===== config.mk =====
export PLATFORM = asap7
export DESIGN_NAME = mul_operand_stage
export DESIGN_NICKNAME = d
export VERILOG_FILES = /design/src/rtl/cpu_pkg.sv /design/src/rtl/reg_array_8x8.sv /design/src/rtl/mul_operand_stage.sv
export SDC_FILE = /design/constraint.sdc
export NUM_CORES = 1
export LEC_CHECK = 0
export BUFFER_PORTS_ARGS = -buffer_cell BUFx4_ASAP7_75t_R
export CORE_UTILIZATION = 25
export CORNER = TC
export DETAILED_ROUTE_END_ITERATION = 7
export PLACE_DENSITY = 0.51
export SETUP_SLACK_MARGIN = 15.0
export SLEW_MARGIN = 20
export SYNTH_ARGS = -nofsm -noshare
export SYNTH_HDL_FRONTEND = slang
export SYNTH_SLANG_ARGS = --single-unit

===== constraint.sdc =====
# times in ps, capacitances in fF
create_clock -name CLK -period 765 [get_ports CLK]
set_input_delay 76.5 -clock CLK [delete_from_list [all_inputs] [get_ports CLK]]
set_output_delay 76.5 -clock CLK [all_outputs]
set_load 5 [all_outputs]

===== src/rtl/cpu_pkg.sv =====
// Shared definitions for the multiplier operand stage.
//   DATA_W   : register / operand width
//   ADDR_W   : register address width (2**ADDR_W registers)
//   MULT_LAT : cycles the external multiplier needs to settle (>= 1)
//   mul_state_t : operand-stage FSM states
package cpu_pkg;

    localparam int DATA_W   = 8;
    localparam int ADDR_W   = 3;
    localparam int MULT_LAT = 2;

    typedef enum logic [1:0] {
        IDLE = 2'd0,
        WAIT = 2'd1,
        WB   = 2'd2
    } mul_state_t;

endpackage


===== src/rtl/reg_array_8x8.sv =====
// Register file storage.
//   clk, rst_n            : clock, asynchronous active-low clear of all entries
//   we_a/waddr_a/wdata_a  : general write port
//   we_b/waddr_b/wdata_b  : writeback port, wins over port A on the same address
//   raddr1/2 -> rdata1/2  : combinational read ports (no write bypass)
//   raddr3/4 -> rdata3/4  : combinational operand read ports
module reg_array_8x8 import cpu_pkg::*; #(
    parameter int DATA_W = cpu_pkg::DATA_W,
    parameter int ADDR_W = cpu_pkg::ADDR_W
) (
    input  logic              clk,
    input  logic              rst_n,
    input  logic              we_a,
    input  logic [ADDR_W-1:0] waddr_a,
    input  logic [DATA_W-1:0] wdata_a,
    input  logic              we_b,
    input  logic [ADDR_W-1:0] waddr_b,
    input  logic [DATA_W-1:0] wdata_b,
    input  logic [ADDR_W-1:0] raddr1,
    input  logic [ADDR_W-1:0] raddr2,
    input  logic [ADDR_W-1:0] raddr3,
    input  logic [ADDR_W-1:0] raddr4,
    output logic [DATA_W-1:0] rdata1,
    output logic [DATA_W-1:0] rdata2,
    output logic [DATA_W-1:0] rdata3,
    output logic [DATA_W-1:0] rdata4
);

    localparam int NREG = 2 ** ADDR_W;

    logic [DATA_W-1:0] mem [NREG];
    logic              a_blocked;

    // Port B has fixed priority: a colliding port A write is dropped.
    assign a_blocked = we_b && (waddr_a == waddr_b);

    always_ff @(posedge clk or negedge rst_n) begin
        if (!rst_n) begin
            for (int unsigned i = 0; i < NREG; i++) begin
                mem[i] <= '0;
            end
        end else begin
            if (we_a && !a_blocked) begin
                mem[waddr_a] <= wdata_a;
            end
            if (we_b) begin
                mem[waddr_b] <= wdata_b;
            end
        end
    end

    assign rdata1 = mem[raddr1];
    assign rdata2 = mem[raddr2];
    assign rdata3 = mem[raddr3];
    assign rdata4 = mem[raddr4];

endmodule


===== src/rtl/mul_operand_stage.sv =====
// Operand stage in front of a combinational multiplier.
//   CLK, RESET_N                : clock, asynchronous active-low reset
//   WRITE/WRITEREG/WRITEDATA    : general register write
//   READREG1/2 -> REGOUT1/2     : combinational register reads
//   MUL_START, MUL_SRC1/2, MUL_DEST : multiply request (sampled at CLK edge)
//   MUL_BUSY, MUL_DONE          : handshake (busy in WAIT/WB, done in WB)
//   MULTIPLICAND, MULTIPLIER    : registered operands to the multiplier
//   PRODUCT                     : multiplier result, written back in WB
module mul_operand_stage import cpu_pkg::*; #(
    parameter int DATA_W   = cpu_pkg::DATA_W,
    parameter int ADDR_W   = cpu_pkg::ADDR_W,
    parameter int MULT_LAT = cpu_pkg::MULT_LAT
) (
    input  logic              CLK,
    input  logic              RESET_N,
    input  logic              WRITE,
    input  logic [ADDR_W-1:0] WRITEREG,
    input  logic [DATA_W-1:0] WRITEDATA,
    input  logic [ADDR_W-1:0] READREG1,
    input  logic [ADDR_W-1:0] READREG2,
    output logic [DATA_W-1:0] REGOUT1,
    output logic [DATA_W-1:0] REGOUT2,
    input  logic              MUL_START,
    input  logic [ADDR_W-1:0] MUL_SRC1,
    input  logic [ADDR_W-1:0] MUL_SRC2,
    input  logic [ADDR_W-1:0] MUL_DEST,
    output logic              MUL_BUSY,
    output logic              MUL_DONE,
    output logic [DATA_W-1:0] MULTIPLICAND,
    output logic [DATA_W-1:0] MULTIPLIER,
    input  logic [DATA_W-1:0] PRODUCT
);

    localparam int CNT_W = (MULT_LAT > 1) ? $clog2(MULT_LAT) : 1;

    mul_state_t        state, state_nxt;
    logic [CNT_W-1:0]  cnt;
    logic [ADDR_W-1:0] dest_q;
    logic [DATA_W-1:0] src1_data, src2_data;
    logic [DATA_W-1:0] op1_fwd, op2_fwd;
    logic              accept;
    logic              wb_we;

    reg_array_8x8 #(
        .DATA_W (DATA_W),
        .ADDR_W (ADDR_W)
    ) u_regs (
        .clk     (CLK),
        .rst_n   (RESET_N),
        .we_a    (WRITE),
        .waddr_a (WRITEREG),
        .wdata_a (WRITEDATA),
        .we_b    (wb_we),
        .waddr_b (dest_q),
        .wdata_b (PRODUCT),
        .raddr1  (READREG1),
        .raddr2  (READREG2),
        .raddr3  (MUL_SRC1),
        .raddr4  (MUL_SRC2),
        .rdata1  (REGOUT1),
        .rdata2  (REGOUT2),
        .rdata3  (src1_data),
        .rdata4  (src2_data)
    );

    // A general write in the start cycle is forwarded into the operand latch.
    assign op1_fwd = (WRITE && (WRITEREG == MUL_SRC1)) ? WRITEDATA : src1_data;
    assign op2_fwd = (WRITE && (WRITEREG == MUL_SRC2)) ? WRITEDATA : src2_data;

    always_comb begin
        state_nxt = state;
        accept    = 1'b0;
        wb_we     = 1'b0;
        MUL_BUSY  = 1'b0;
        MUL_DONE  = 1'b0;
        case (state)
            IDLE: begin
                if (MUL_START) begin
                    accept    = 1'b1;
                    state_nxt = WAIT;
                end
            end
            WAIT: begin
                MUL_BUSY = 1'b1;
                if (cnt == '0) begin
                    state_nxt = WB;
                end
            end
            WB: begin
                MUL_BUSY  = 1'b1;
                MUL_DONE  = 1'b1;
                wb_we     = 1'b1;
                state_nxt = IDLE;
            end
            default: state_nxt = IDLE;
        endcase
    end

    always_ff @(posedge CLK or negedge RESET_N) begin
        if (!RESET_N) begin
            state        <= IDLE;
            cnt          <= '0;
            dest_q       <= '0;
            MULTIPLICAND <= '0;
            MULTIPLIER   <= '0;
        end else begin
            state <= state_nxt;
            if (accept) begin
                cnt          <= CNT_W'(MULT_LAT - 1);
                dest_q       <= MUL_DEST;
                MULTIPLICAND <= op1_fwd;
                MULTIPLIER   <= op2_fwd;
            end else if (state == WAIT && cnt != '0) begin
                cnt <= cnt - 1'b1;
            end
        end
    end

endmodule


# [Yosys cells after proc, flatten, opt, wreduce, memory -nomap -nowiden]
# Index checks and enable logic that the tools add are counted.
[word_totals] wordCells=78 ramBits=0 out_inout_bits=34 rom_bits=0 in_bits=38 register_bits=86 latch_bits=0 n_memories=0
[classes] mul=0 n_eq_ne=7 reduce_logical=12 order_cmp=8 add_sub_neg=1 shifts=0 n_bitwise=6 muxes=31 div_mod_pow=0
[ops] operator="bitwise mux 64 bit" count=2
[ops] operator="2-to-1 mux 64 bit" count=2
[ops] operator="binary-select mux 8 bit (select 3 bit)" count=4
[ops] operator="2-to-1 mux 8 bit" count=12
[ops] operator="demux 8 bit (select 3 bit)" count=2
[ops] operator=">= comparator 4 bit, second input constant" count=6
[ops] operator="inverter 3 -> 4 bit" count=6
[ops] operator="equality test 3 bit" count=3
[ops] operator="< comparator 4 x 1 -> 1 bit, second input constant" count=2
[ops] operator="logical AND 1 bit" count=7
[ops] operator="2-to-1 mux 1 bit" count=6
[ops] operator="2-to-1 mux 2 bit" count=2
[ops] operator="inequality test 2 bit, second input constant" count=2
[ops] operator="case mux 2 bit (2 select lines)" count=1
[ops] operator="equality test 2 x 1 -> 1 bit, second input constant" count=1
[ops] operator="equality test 2 bit, second input constant" count=1
[ops] operator="logical NOT 2 bit" count=1
[ops] operator="AND reduction 2 bit" count=1
[ops] operator="nonzero test 2 bit" count=1
[ops] operator="OR reduction 2 bit" count=1
[ops] operator="logical NOT 1 bit" count=1
[ops] operator="subtractor 1 bit, second input constant" count=1

# [Longest topological paths before layout]
# Gate-level depths: netlist of run 1.
[logic_depth] depth_word=9 ltp_mapped=8 depth_no_buf=5

# [Cells and area by module]
# A second synthesis of run 1 with hierarchy kept.
[unflattened] hier_cells=987 hier_area_um2=116.378
[by_module_without_submodules] mod="reg_array_8x8" area_each_um2=98.080 instances=1 cells_each=856 seq_area_each_um2=24.261
[by_module_without_submodules] mod="mul_operand_stage" area_each_um2=18.298 instances=1 cells_each=131 seq_area_each_um2=8.340

# [Worst setup path after synthesis of run 1]
# OpenSTA, ideal clock, no wires.
[synth_path] path_kind="in2reg" start="input WRITEREG[1]" end="register u_regs.mem[38] in the netlist's numbering" path_slack_ps=445.9 required_time_ps=756.5 setup_time_ps=8.5 arrival_time_ps=310.6 path_buffers=3 stages=8 cell_sequence="BUFx4f -> XNOR2x1 -> OR5x1 -> BUFx6f -> AND3x2 -> BUFx6f -> OR3x1 -> OA211x2"
[synth_via] elab_chain_cells=9 elab_cells_between_ends=14 cone_classes="2 x order compare; 1 x eq/ne; 6 x mux; 1 x bitwise; 4 x reduce/logical"
[synth_rtl] element="from (decl)" line="mul_operand_stage.sv:17" text="input logic [ADDR_W-1:0] WRITEREG,"
[synth_rtl] element="inverter 3 -> 4 bit (not written as such)" line="reg_array_8x8.sv:44" text="mem[waddr_a] <= wdata_a;"
[synth_rtl] element=">= comparator 4 bit (not written as such) / < comparator 4 x 1 -> 1 bit (equally long branches)" line="reg_array_8x8.sv:44"
[synth_rtl] element="logical AND 1 bit (not written as such)" line="reg_array_8x8.sv:44"
[synth_rtl] element="2-to-1 mux 8 bit (not written as such)" line="reg_array_8x8.sv:44"
[synth_rtl] element="demux 8 bit (select 3 bit)" line="reg_array_8x8.sv:44"
[synth_rtl] element="bitwise mux 64 bit" line="reg_array_8x8.sv:44"
[synth_rtl] element="2-to-1 mux 64 bit (*)" line="reg_array_8x8.sv:43" text="if (we_a && !a_blocked) begin"
[synth_rtl] element="bitwise mux 64 bit" line="reg_array_8x8.sv:47" text="mem[waddr_b] <= wdata_b;"
[synth_rtl] element="2-to-1 mux 64 bit (*)" line="reg_array_8x8.sv:46" text="if (we_b) begin"
[synth_rtl] element="to (signal, indexed assignment)" line="reg_array_8x8.sv:44"
[synth_rtl] element="to (signal, indexed assignment)" line="reg_array_8x8.sv:47"
[synth_rtl] element="to (decl)" line="reg_array_8x8.sv:31" text="logic [DATA_W-1:0] mem [NREG];"
# Every way passes the cells marked *; elsewhere a longest branch is shown, timed or not.
# A chain may end at the register's enable or synchronous reset.

# [Worst setup path in the final report of run 1]
[layout_path] start="register dest_q[2]" end="register u_regs.mem[1] in the netlist's numbering"
[layout_via] elab_chain_cells=7 elab_cells_between_ends=13 cone_classes="2 x order compare; 1 x eq/ne; 5 x mux; 1 x bitwise; 4 x reduce/logical"
[layout_rtl] element="from (decl)" line="mul_operand_stage.sv:38" text="logic [ADDR_W-1:0] dest_q;"
[layout_rtl] element="from (signal assigned)" line="mul_operand_stage.sv:103" text="dest_q <= '0;"
[layout_rtl] element="from (signal assigned)" line="mul_operand_stage.sv:110" text="dest_q <= MUL_DEST;"
[layout_rtl] element="inverter 3 -> 4 bit (not written as such) / equality test 3 bit (equally long branches)" line="reg_array_8x8.sv:47, reg_array_8x8.sv:35"
[layout_rtl] element=">= comparator 4 bit (not written as such), or another cell as far along" line="reg_array_8x8.sv:47"
[layout_rtl] element="logical AND 1 bit (not written as such) / logical NOT 1 bit (equally long branches)" line="reg_array_8x8.sv:47, reg_array_8x8.sv:43"
[layout_rtl] element="2-to-1 mux 8 bit (not written as such) / logical AND 1 bit (equally long branches)" line="reg_array_8x8.sv:47, reg_array_8x8.sv:43"
[layout_rtl] element="demux 8 bit (select 3 bit) / 2-to-1 mux 64 bit (equally long branches)" line="reg_array_8x8.sv:47, reg_array_8x8.sv:43"
[layout_rtl] element="bitwise mux 64 bit" line="reg_array_8x8.sv:47"
[layout_rtl] element="2-to-1 mux 64 bit (*)" line="reg_array_8x8.sv:46"
# Marks and branches as above.

==> results.sh, run 1 <==
export IMPL_via_per_inst=8.35
export IMPL_insertedDiodeCount=0
export IMPL_placed_area_um2=118
export IMPL_final_common_cell="OA211x2"
export IMPL_ys_ff_latch=86
export IMPL_post_route_period_util=0.558
export IMPL_wl_m3_um=1710
export IMPL_max_clock_path_buffers=2
export IMPL_cp_startpoint="dest_q[2]"
export IMPL_ctsResizeCount=0
export IMPL_die_w_um=22.7
export IMPL_layout_drive_gt1_share=0.315
export IMPL_synth_top_cells_by_area="DFFASRHQNx1, OA211x2, NAND2x1"
export IMPL_hold_viol=0
export IMPL_hpwl_um=2650
export IMPL_syn_cell_area_um2=108
export IMPL_peakVddDrop_mv=1.60
export IMPL_cts_hold_buf=0
export IMPL_area_delta_synth_final_pct=11.6
export IMPL_cp_data_required_time_ps=828
export IMPL_clk_pin_slew_worst_paths_ps=33
export IMPL_outcome="completed"
export IMPL_tightest_slew_ps=203
export IMPL_finalClockSkew_ps=6.06
export IMPL_gp_congestion=0.600
export IMPL_grt_overflow=0
export IMPL_drcViolationCount=0
export IMPL_cellLeakagePower_uw=0.0811
export IMPL_reg2regPathDepth=5
export IMPL_power_density_nw_per_um2=7440
export IMPL_synth_top_cell_by_area="DFFASRHQNx1"
export IMPL_critical_path_endpoint_type="flop"
export IMPL_drt_total_wl_um=3720
export IMPL_rows=76
export IMPL_netlist_area_leader_share=0.303
export IMPL_grt_max_degree=87
export IMPL_synth_cell_types=31
export IMPL_route_m4_wl_um=387
export IMPL_numClockSinks=86
export IMPL_port_buffers=71
export IMPL_grt_pass1_vias=7839
export IMPL_nNetsFinal=1038
export IMPL_whs_ps=7.29
export IMPL_cts_root_buf="BUFx4"
export IMPL_drv_cap=0
export IMPL_cts_tree="built"
export IMPL_tns_ps=0
export IMPL_num_vias=9666
export IMPL_seq_area_frac_synth=0.303
export IMPL_syn_avg_cell_area_um2=0.120
export IMPL_dr_first_iter_drc_count=312
export IMPL_min_period_ps=427
export IMPL_ys_warn_count=1
export IMPL_r2r_start="dest_q[2]"
export IMPL_grt_first_pass_wirelength_um=5170
export IMPL_hp_class="in -> async"
export IMPL_post_cts_setup_buffers=0
export IMPL_max_freq_mhz=2340
export IMPL_die_h_um=22.7
export IMPL_core_area_um2=424
export IMPL_critical_path_class="reg -> reg"
export IMPL_numCtsBuffers=9
export IMPL_grt_usage=0.0846
export IMPL_post_drt_wl_per_cell_um=3.21
export IMPL_synthCells=898
export IMPL_cp_max_fo=20
export IMPL_slew_headroom=0.366
export IMPL_first_pass_iters=4
export IMPL_rsz0062_at_grt="false"
export IMPL_h_tree_depth=3
export IMPL_fp_dieArea_um2=517
export IMPL_arrival_ps=490
export IMPL_slew_violations=0
export IMPL_io_pins=72
export IMPL_finalSetupViolCount=0
export IMPL_ant_nets=0
export IMPL_finish_instance_area_um2=120
export IMPL_wl_m2_um=1540
export IMPL_start_util=0.254
export IMPL_final_cell_mix="OA211x2, NAND2x1, INVx1, AO21x1"
export IMPL_clk_latency_ps=70
export IMPL_startpoint_type="flop"
[worst max-delay path, stage by stage (launching register included)]
cell,delay [ps]
DFFASRHQNx1,95
XNOR2x1,36
OR5x1,103
AND5x1,98
OR3x1,43
OA211x2,37
[stage by stage]
step / setup WS [ps] / instances / total power, µW / utilization
global route: 331 / 1157 / 919 / 0.283
detailed placement: 345 / 1139 / 802 / 0.277
global placement: 348 / 1139 / 801 / 0.277
floorplan: 446 / 983 / 692 / -
finish: 338 / 1157 / 893 / 0.283
CTS: 349 / 1155 / 888 / 0.281
[path summary, 6_finish.rpt]
check / endpoint / slack [ps]
worst min-delay path: u_regs.mem[17] / 7
worst min register to register: MULTIPLIER[3] / 57
max in group asynchronous: u_regs.mem[52] / 642
min in group CLK: state[0] / 38
worst max register to register: u_regs.mem[1] / 338
worst max-delay path: u_regs.mem[1] / 338
[where the power goes]
| part | total, µW | internal, µW | switching (µW) |
|---|---|---|---|
| Clock | 87.5 | 31.8 | 55.8 |
| Sequential | 330 | 233 | 97.1 |
| Combinational | 475 | 248 | 228 |
| Total | 893 | 513 | 381 |
[registers in the layout, indices dropped and copies added (netlist names)]
name	flops
MULTIPLICAND	8
MULTIPLIER	8
cnt	1
dest_q	3
state	2
u_regs.mem	64
[routing by layer]
metal	vias up	share of wire	global-route usage
M3	739	0.46	0.159
M5	0	0.021	0.0160
M1	3297	-	-
M7	-	0	0
M2	5569	0.41	0.218
M4	61	0.10	0.0210
M6	0	0	0
[cell type report]
class | instances | area, µm²
tie | 86 | 3.76
timing repair buffer | 73 | 8.00
tap | 152 | 4.43
clock buffer | 10 | 1.12
fill | 2006 | 304
clock inverter | 6 | 0.642
sequential | 86 | 32.6
inverter | 100 | 4.37
multi-input combinational | 644 | 65.2
[synth_stat cells]
cell type / n
AOI21x1: 8
AND3x1: 14
BUFx3: 3
OA21x2: 20
DFFASRHQNx1: 86
OR2x2: 10
OAI21x1: 16
AND5x2: 1
BUFx2: 56
AND5x1: 1
AND4x1: 16
OR5x1: 2
OA211x2: 160
NOR3x1: 2
AO21x1: 92
OA22x2: 7
AOI211x1: 8
NAND2x1: 137
AND2x2: 19
BUFx6f: 4
INVx1: 100
OAI22x1: 9
NOR2x1: 24
XNOR2x2: 2
XNOR2x1: 2
BUFx4f: 4
AND3x2: 4
NAND3x1: 2
TIEHIx1: 1
OR3x1: 83
XOR2x2: 5
[kinds of logic after synthesis]
kind of cell | after synthesis | share of synthesized area
other cells | 1 | 0.000407
flops | 86 | 0.303
simple gates | 315 | 0.264
buf+inv | 167 | 0.0908
xor+xnor | 9 | 0.0137
compound gates | 320 | 0.328
Power figures use the tool's default switching activity.
==> inputs of run 2 (changes only) <==
- ABC_AREA: unset -> 1
- clock period: 765 -> 440 ps (I/O delays scaled with it)
==> run 2 against run 1 <==
  * Design area up 18%
  * Critical path type is now in -> out
  * Largest power group unchanged
  * Non-clock buffer count is 10 higher
  * Setup slack got worse by 240 ps
  * Cell count increased by 19%
  * Utilization is 1.1 points lower
==> results.sh, run 2 <==
export IMPL_outcome="completed"
export IMPL_first_pass_iters=4
export IMPL_holdPathStages=2
export IMPL_slew_violations=0
export IMPL_grt_overflow=0
export IMPL_fin_util=0.272
export IMPL_cp_data_required_time_ps=396
export IMPL_tns_ps=0
export IMPL_grt_pass1_vias=8849
export IMPL_die_w_um=25.0
export IMPL_finalClockSkew_ps=4.42
export IMPL_finish_instance_area_um2=142
export IMPL_internal_power_uw=821
export IMPL_clk_pin_slew_worst_paths_ps=20
export IMPL_port_buffers=71
export IMPL_cts_hold_buf=0
export IMPL_hold_viol=0
export IMPL_via_per_inst=7.43
export IMPL_drv_cap=0
export IMPL_ctsResizeCount=0
export IMPL_insertedDiodeCount=0
export IMPL_place_ws_ps=109
export IMPL_ys_ff_latch=86
export IMPL_switchingPower_uw=774
export IMPL_cellLeakagePower_uw=0.101
export IMPL_slew_headroom=0.344
export IMPL_clk_latency_ps=58
export IMPL_ff_latch_area_um2=32.6
export IMPL_rows=84
export IMPL_max_freq_mhz=2960
export IMPL_arrival_ps=294
export IMPL_die_h_um=25.0
export IMPL_final_cell_mix="AO21x1, AOI21x1, OAI21x1, INVx1, NOR2x1"
export IMPL_critical_path_class="in -> out"
export IMPL_synth_ff_type="DFFASRHQNx1"
export IMPL_reg2regPathDepth=6
export IMPL_drt_total_wl_um=4030
export IMPL_numClockSinks=86
export IMPL_core_area_um2=521
export IMPL_switching_share=0.485
export IMPL_p_comb_frac=0.533
export IMPL_r2r_end="u_regs.mem[54]"
export IMPL_nFillCells=2468
export IMPL_cp_common_cell="AO21x1"
export IMPL_netlist_area_leader_share=0.246
export IMPL_largestRegisters="u_regs.mem (64), MULTIPLICAND (8), MULTIPLIER (8)"
export IMPL_io_pins=72
export IMPL_post_route_period_util=0.768
export IMPL_async_reset_ff_frac=1.00
export IMPL_clkPwrFrac=0.121
export IMPL_tightest_slew_ps=210
export IMPL_cts_tree="built"
export IMPL_synth_top_cell_by_area="DFFASRHQNx1"
export IMPL_finalSetupViolCount=0
export IMPL_drcViolationCount=0
export IMPL_synth_top_cells_by_area="DFFASRHQNx1, AOI21x1, AO21x1"
export IMPL_top_register="u_regs.mem"
export IMPL_critical_path_endpoint_type="output pin"
export IMPL_synth_common_cells="AO21x1, AOI21x1, OAI21x1, INVx1, NOR2x1"
export IMPL_post_synth_top_count_cell="AO21x1"
export IMPL_gp_congestion=0.573
export IMPL_seq_area_frac_synth=0.246
export IMPL_path_buf_inv=4
export IMPL_hold_path_end="dest_q[0]"
export IMPL_wl_m3_um=1980
export IMPL_cp_max_fo=33
export IMPL_cts_root_buf="BUFx8"
export IMPL_startpoint_type="primary input"
export IMPL_max_clock_path_buffers=2
export IMPL_hpwl_um=3000
export IMPL_grt_usage=0.0777
export IMPL_ant_nets=0
export IMPL_cpPeakStageDelay_ps=45
export IMPL_seqPwrFrac=0.346
export IMPL_cp_startpoint="READREG2[0]"
export IMPL_setup_slack_ps=102
export IMPL_route_m4_wl_um=331
export IMPL_grt_first_pass_wirelength_um=5790
export IMPL_post_cts_setup_buffers=0
export IMPL_start_util=0.255
export IMPL_num_vias=10264
export IMPL_area_delta_synth_final_pct=6.90
export IMPL_dr_first_iter_drc_count=176
export IMPL_min_period_ps=338
export IMPL_syn_avg_cell_area_um2=0.119
export IMPL_placed_area_um2=138
export IMPL_rsz0062_at_grt="false"
export IMPL_crit_family="buffers and inverters"
export IMPL_hp_start="MUL_DEST[0]"
export IMPL_h_tree_depth=3
export IMPL_grt_max_degree=70
export IMPL_crit_path_cell_trace="BUFx4 -> INVx1 -> BUFx3 -> AO21x1 -> AO21x1 -> AO21x1 -> NAND2x1 -> BUFx4"
export IMPL_multiInputGateArea_um2=83.2
export IMPL_numCtsBuffers=9
export IMPL_power_density_nw_per_um2=11300
export IMPL_hp_class="in -> reg"
export IMPL_synth_cell_types=32
export IMPL_post_drt_wl_per_cell_um=2.92
export IMPL_worst_path_max_delay_cell="BUFx3"
export IMPL_syn_cell_area_um2=133
export IMPL_layout_drive_gt1_share=0.180
export IMPL_peakVddDrop_mv=2.30
export IMPL_wl_m2_um=1640
export IMPL_ys_warn_count=1
export IMPL_fp_dieArea_um2=626
export IMPL_nNetsFinal=1246
export IMPL_r2r_start="dest_q[1]"
export IMPL_largest_reg_flops=64
export IMPL_reg2reg_setup_slack_ps=120
export IMPL_final_common_cell="AO21x1"
export IMPL_synthCells=1118
==> run 2: logic make-up after synthesis <==
| family | synth area share |
|---|---|
| XOR/XNOR | 0.0131 |
| AND/OR/NAND/NOR | 0.206 |
| AO/OA/AOI/OAI | 0.409 |
| buffers and inverters | 0.126 |
| flip-flops | 0.246 |
| other | 0.000330 |
==> run 2: worst max-delay path by stage <==
stage | to | depth (start not counted)
after floorplan | REGOUT1[6] | 7
after global placement | REGOUT2[1] | 8
after detailed placement | REGOUT2[1] | 8
after CTS | REGOUT2[1] | 8
after global routing | REGOUT2[1] | 8
final | REGOUT2[7] | 8
==> run 2: area by class of cell <==
class / instances / area share
inverters: 124 / 0.0410
repair buffers: 83 / 0.0633
multi-input cells: 818 / 0.587
clock inverters: 2 / 0.00103
flip-flops and latches: 86 / 0.230
clock buffers: 14 / 0.0163
well taps: 168 / 0.0346
tie cells: 86 / 0.0266
==> run 2: metrics by stage <==
| stage | std cells | hold slack, ps | power (µW) |
|---|---|---|---|
| after detailed placement | 1361 | 63.9 | 1410 |
| after CTS | 1377 | 11.0 | 1600 |
| after floorplan | 1203 | 22.8 | 1230 |
| final | 1381 | 12.6 | 1600 |
| after global routing | 1381 | 8.64 | 1650 |
| after global placement | 1361 | 63.9 | 1400 |
==> run 2: per-layer routing <==
layer  global-route usage  vias to the layer above  part of all wire
M7                      0                        -                 0
M2                  0.185                     5882              0.41
M6                      0                        0                 0
M3                  0.156                      551              0.49
M4                 0.0201                       63             0.082
M1                      -                     3768                 -
M5                 0.0151                        0             0.020
==> run 2: worst register-to-register path, stage by stage, from the launching register on <==
cell and delay, ps:
DFFASRHQNx1 92, XOR2x1 36, NAND3x1 15, OAI21x1 16, BUFx6f 50, OAI21x1 73
AOI21x1 19
==> run 2: power by group through the flow <==
| stage | combinational [µW] | sequential (µW) | clock (µW) |
|---|---|---|---|
| final | 851 | 552 | 192 |
| after global routing | 894 | 559 | 201 |
| after CTS | 853 | 550 | 193 |
| after detailed placement | 851 | 556 | 0 |
| after global placement | 847 | 557 | 0 |
| after floorplan | 741 | 489 | 0 |
==> inputs of run 3 (changes only) <==
- ABC_AREA: 1 -> 0
- PLACE_DENSITY: 0.51 -> 0.53
- clock period: 440 -> 299 ps (I/O delays scaled with it)
==> run 3 against run 2 <==
  * The run now ends with negative setup slack unresolved
  * Sequential power rose by 42%
  * Utilization increased by 3.7 points
  * Cell count fell by 9.5%
  * Die area fell by 17%
  * Combinational power is 72% higher
  * Total power rose by 54%
  * Largest power group unchanged
  * Highest routed layer is now M6
==> results.sh, run 3 (synthesis gave the netlist of run 1 again) <==
export IMPL_outcome="complete, but fails checks"
export IMPL_violations="negative setup slack"
export IMPL_num_vias=10066
export IMPL_cp_data_required_time_ps=269
export IMPL_final_cell_mix="OA211x2, NAND2x1, INVx1, AO21x1"
export IMPL_numClockSinks=86
export IMPL_min_period_ps=312
export IMPL_clk_pin_slew_worst_paths_ps=31
export IMPL_peakVddDrop_mv=3.93
export IMPL_post_drt_wl_per_cell_um=3.14
export IMPL_area_delta_synth_final_pct=21.8
export IMPL_reg2reg_setup_slack_ps=2
export IMPL_reg2regPathDepth=6
export IMPL_post_route_period_util=1.04
export IMPL_finalClockSkew_ps=4.76
export IMPL_first_pass_iters=4
export IMPL_dpl_cell_count=1184
export IMPL_top_register="u_regs.mem"
export IMPL_start_util=0.254
export IMPL_nNetsFinal=1131
export IMPL_slew_headroom=0.591
export IMPL_drv_cap=0
export IMPL_cellLeakagePower_uw=0.0959
export IMPL_tightest_slew_ps=131
export IMPL_r2r_end="u_regs.mem[34]"
export IMPL_power_uw=2460
export IMPL_nFillCells=2080
export IMPL_path_buf_inv=1
export IMPL_cp_startpoint="u_regs.mem[18]"
export IMPL_hp_class="in -> reg"
export IMPL_final_common_cell="OA211x2"
export IMPL_h_tree_depth=3
export IMPL_grt_first_pass_wirelength_um=5490
export IMPL_numCtsBuffers=9
export IMPL_switching_share=0.418
export IMPL_hp_start="MUL_DEST[1]"
export IMPL_startpoint_type="flop"
export IMPL_critical_path_class="reg -> out"
export IMPL_clk_latency_ps=68
export IMPL_die_w_um=22.7
export IMPL_finalSetupViolCount=16
export IMPL_rsz0062_at_grt="true"
export IMPL_core_area_um2=424
export IMPL_drcViolationCount=0
export IMPL_largest_reg_flops=64
export IMPL_holdPathStages=3
export IMPL_fp_dieArea_um2=517
export IMPL_via_per_inst=8.05
export IMPL_arrival_ps=282
export IMPL_crit_family="flip-flops"
export IMPL_cp_max_fo=3
export IMPL_hpwl_um=2800
export IMPL_fin_cells=1250
export IMPL_tns_ps=-122
export IMPL_cts_root_buf="BUFx4"
export IMPL_layout_drive_gt1_share=0.379
export IMPL_gp_congestion=0.597
export IMPL_r2r_start="dest_q[2]"
export IMPL_crit_path_cell_trace="NAND2x1 -> OA211x2 -> OR3x1 -> OA21x2 -> BUFx6f"
export IMPL_rows=76
export IMPL_max_freq_mhz=3210
export IMPL_largestRegisters="u_regs.mem (64), MULTIPLICAND (8), MULTIPLIER (8)"
export IMPL_io_pins=72
export IMPL_clkPwrFrac=0.091
export IMPL_grt_usage=0.0904
export IMPL_critical_path_endpoint_type="output pin"
export IMPL_insertedDiodeCount=0
export IMPL_setup_slack_ps=-12.9
export IMPL_drt_total_wl_um=3920
export IMPL_internal_power_uw=1430
export IMPL_die_h_um=22.7
export IMPL_max_clock_path_buffers=2
export IMPL_power_density_nw_per_um2=18800
export IMPL_dr_first_iter_drc_count=370
export IMPL_hold_viol=0
export IMPL_ant_nets=0
export IMPL_multiInputGateArea_um2=66.7
export IMPL_p_comb_frac=0.590
export IMPL_path_depth=5
export IMPL_cpPeakStageDelay_ps=86
export IMPL_worst_path_max_delay_cell="DFFASRHQNx1"
export IMPL_endpoint="REGOUT1[2]"
export IMPL_cts_tree="built"
export IMPL_seqPwrFrac=0.319
export IMPL_switchingPower_uw=1030
export IMPL_ff_latch_area_um2=32.6
export IMPL_grt_pass1_vias=8237
export IMPL_grt_max_degree=42
export IMPL_grt_overflow=0
export IMPL_port_buffers=71
export IMPL_slew_violations=0
## run 3: metal layers
layer	GRT usage	vias to the layer above	part of all wire	wire, µm
M6	0	0	0.00076	3
M1	-	3494	-	-
M4	0.0223	69	0.12	483
M5	0.0160	2	0.020	80
M7	0	-	0	0
M3	0.173	797	0.46	1820
M2	0.229	5704	0.39	1540
## run 3: per-stage QoR
| step | utilization | area (µm²) | setup slack, ps | hold slack, ps |
|---|---|---|---|---|
| after floorplan | - | 112 | -1.62 | 8.74 |
| after global placement | 0.289 | 123 | 3.06 | 42.7 |
| after detailed placement | 0.289 | 123 | 1.98 | 43.2 |
| after CTS | 0.305 | 129 | -14.3 | 0.488 |
| after global routing | 0.309 | 131 | -21.6 | 0.725 |
| final | 0.309 | 131 | -12.9 | 4.29 |
## run 3: area by class of cell
cell class                      count  share of cell area
Multi-Input combinational cell    649               0.509
Sequential cell                    86               0.249
Timing Repair Buffer              161               0.129
Tap cell                          152              0.0338
Inverter                          100              0.0336
Tie cell                           86              0.0287
Clock buffer                       10             0.00835
Clock inverter                      6             0.00812
## run 3: worst register-to-register path, stage by stage, from the launching register on
cell         delay (ps)
DFFASRHQNx1          71
XNOR2x1              28
OR5x1                57
BUFx6f               30
AND3x4               36
OR3x1                34
OA211x2              35
## run 3: power groups by stage
stage	Clock, µW	Combinational [µW]	Sequential [µW]
floorplan	0	1010	770
global placement	0	1250	835
detailed placement	0	1260	835
CTS	222	1390	792
global route	233	1510	792
finish	224	1460	785
## run 3: worst min path at each step
stage                                 end
final                           dest_q[1]
after global routing             state[0]
after CTS                   MULTIPLIER[7]
after detailed placement         state[0]
after global placement                cnt
after floorplan           MULTIPLICAND[0]
## run 3: timing repair
| item | 4_1_cts | 5_1_grt |
|---|---|---|
| hold buffers | 12 | 2 |
| gates cloned | 6 | 1 |
| pin swaps | 117 | 46 |
| setup buffers | 18 | 11 |
| hold endpoints to repair | 38 | 4 |
| setup endpoints to repair | 80 | 81 |
| resized for setup | 41 | 7 |
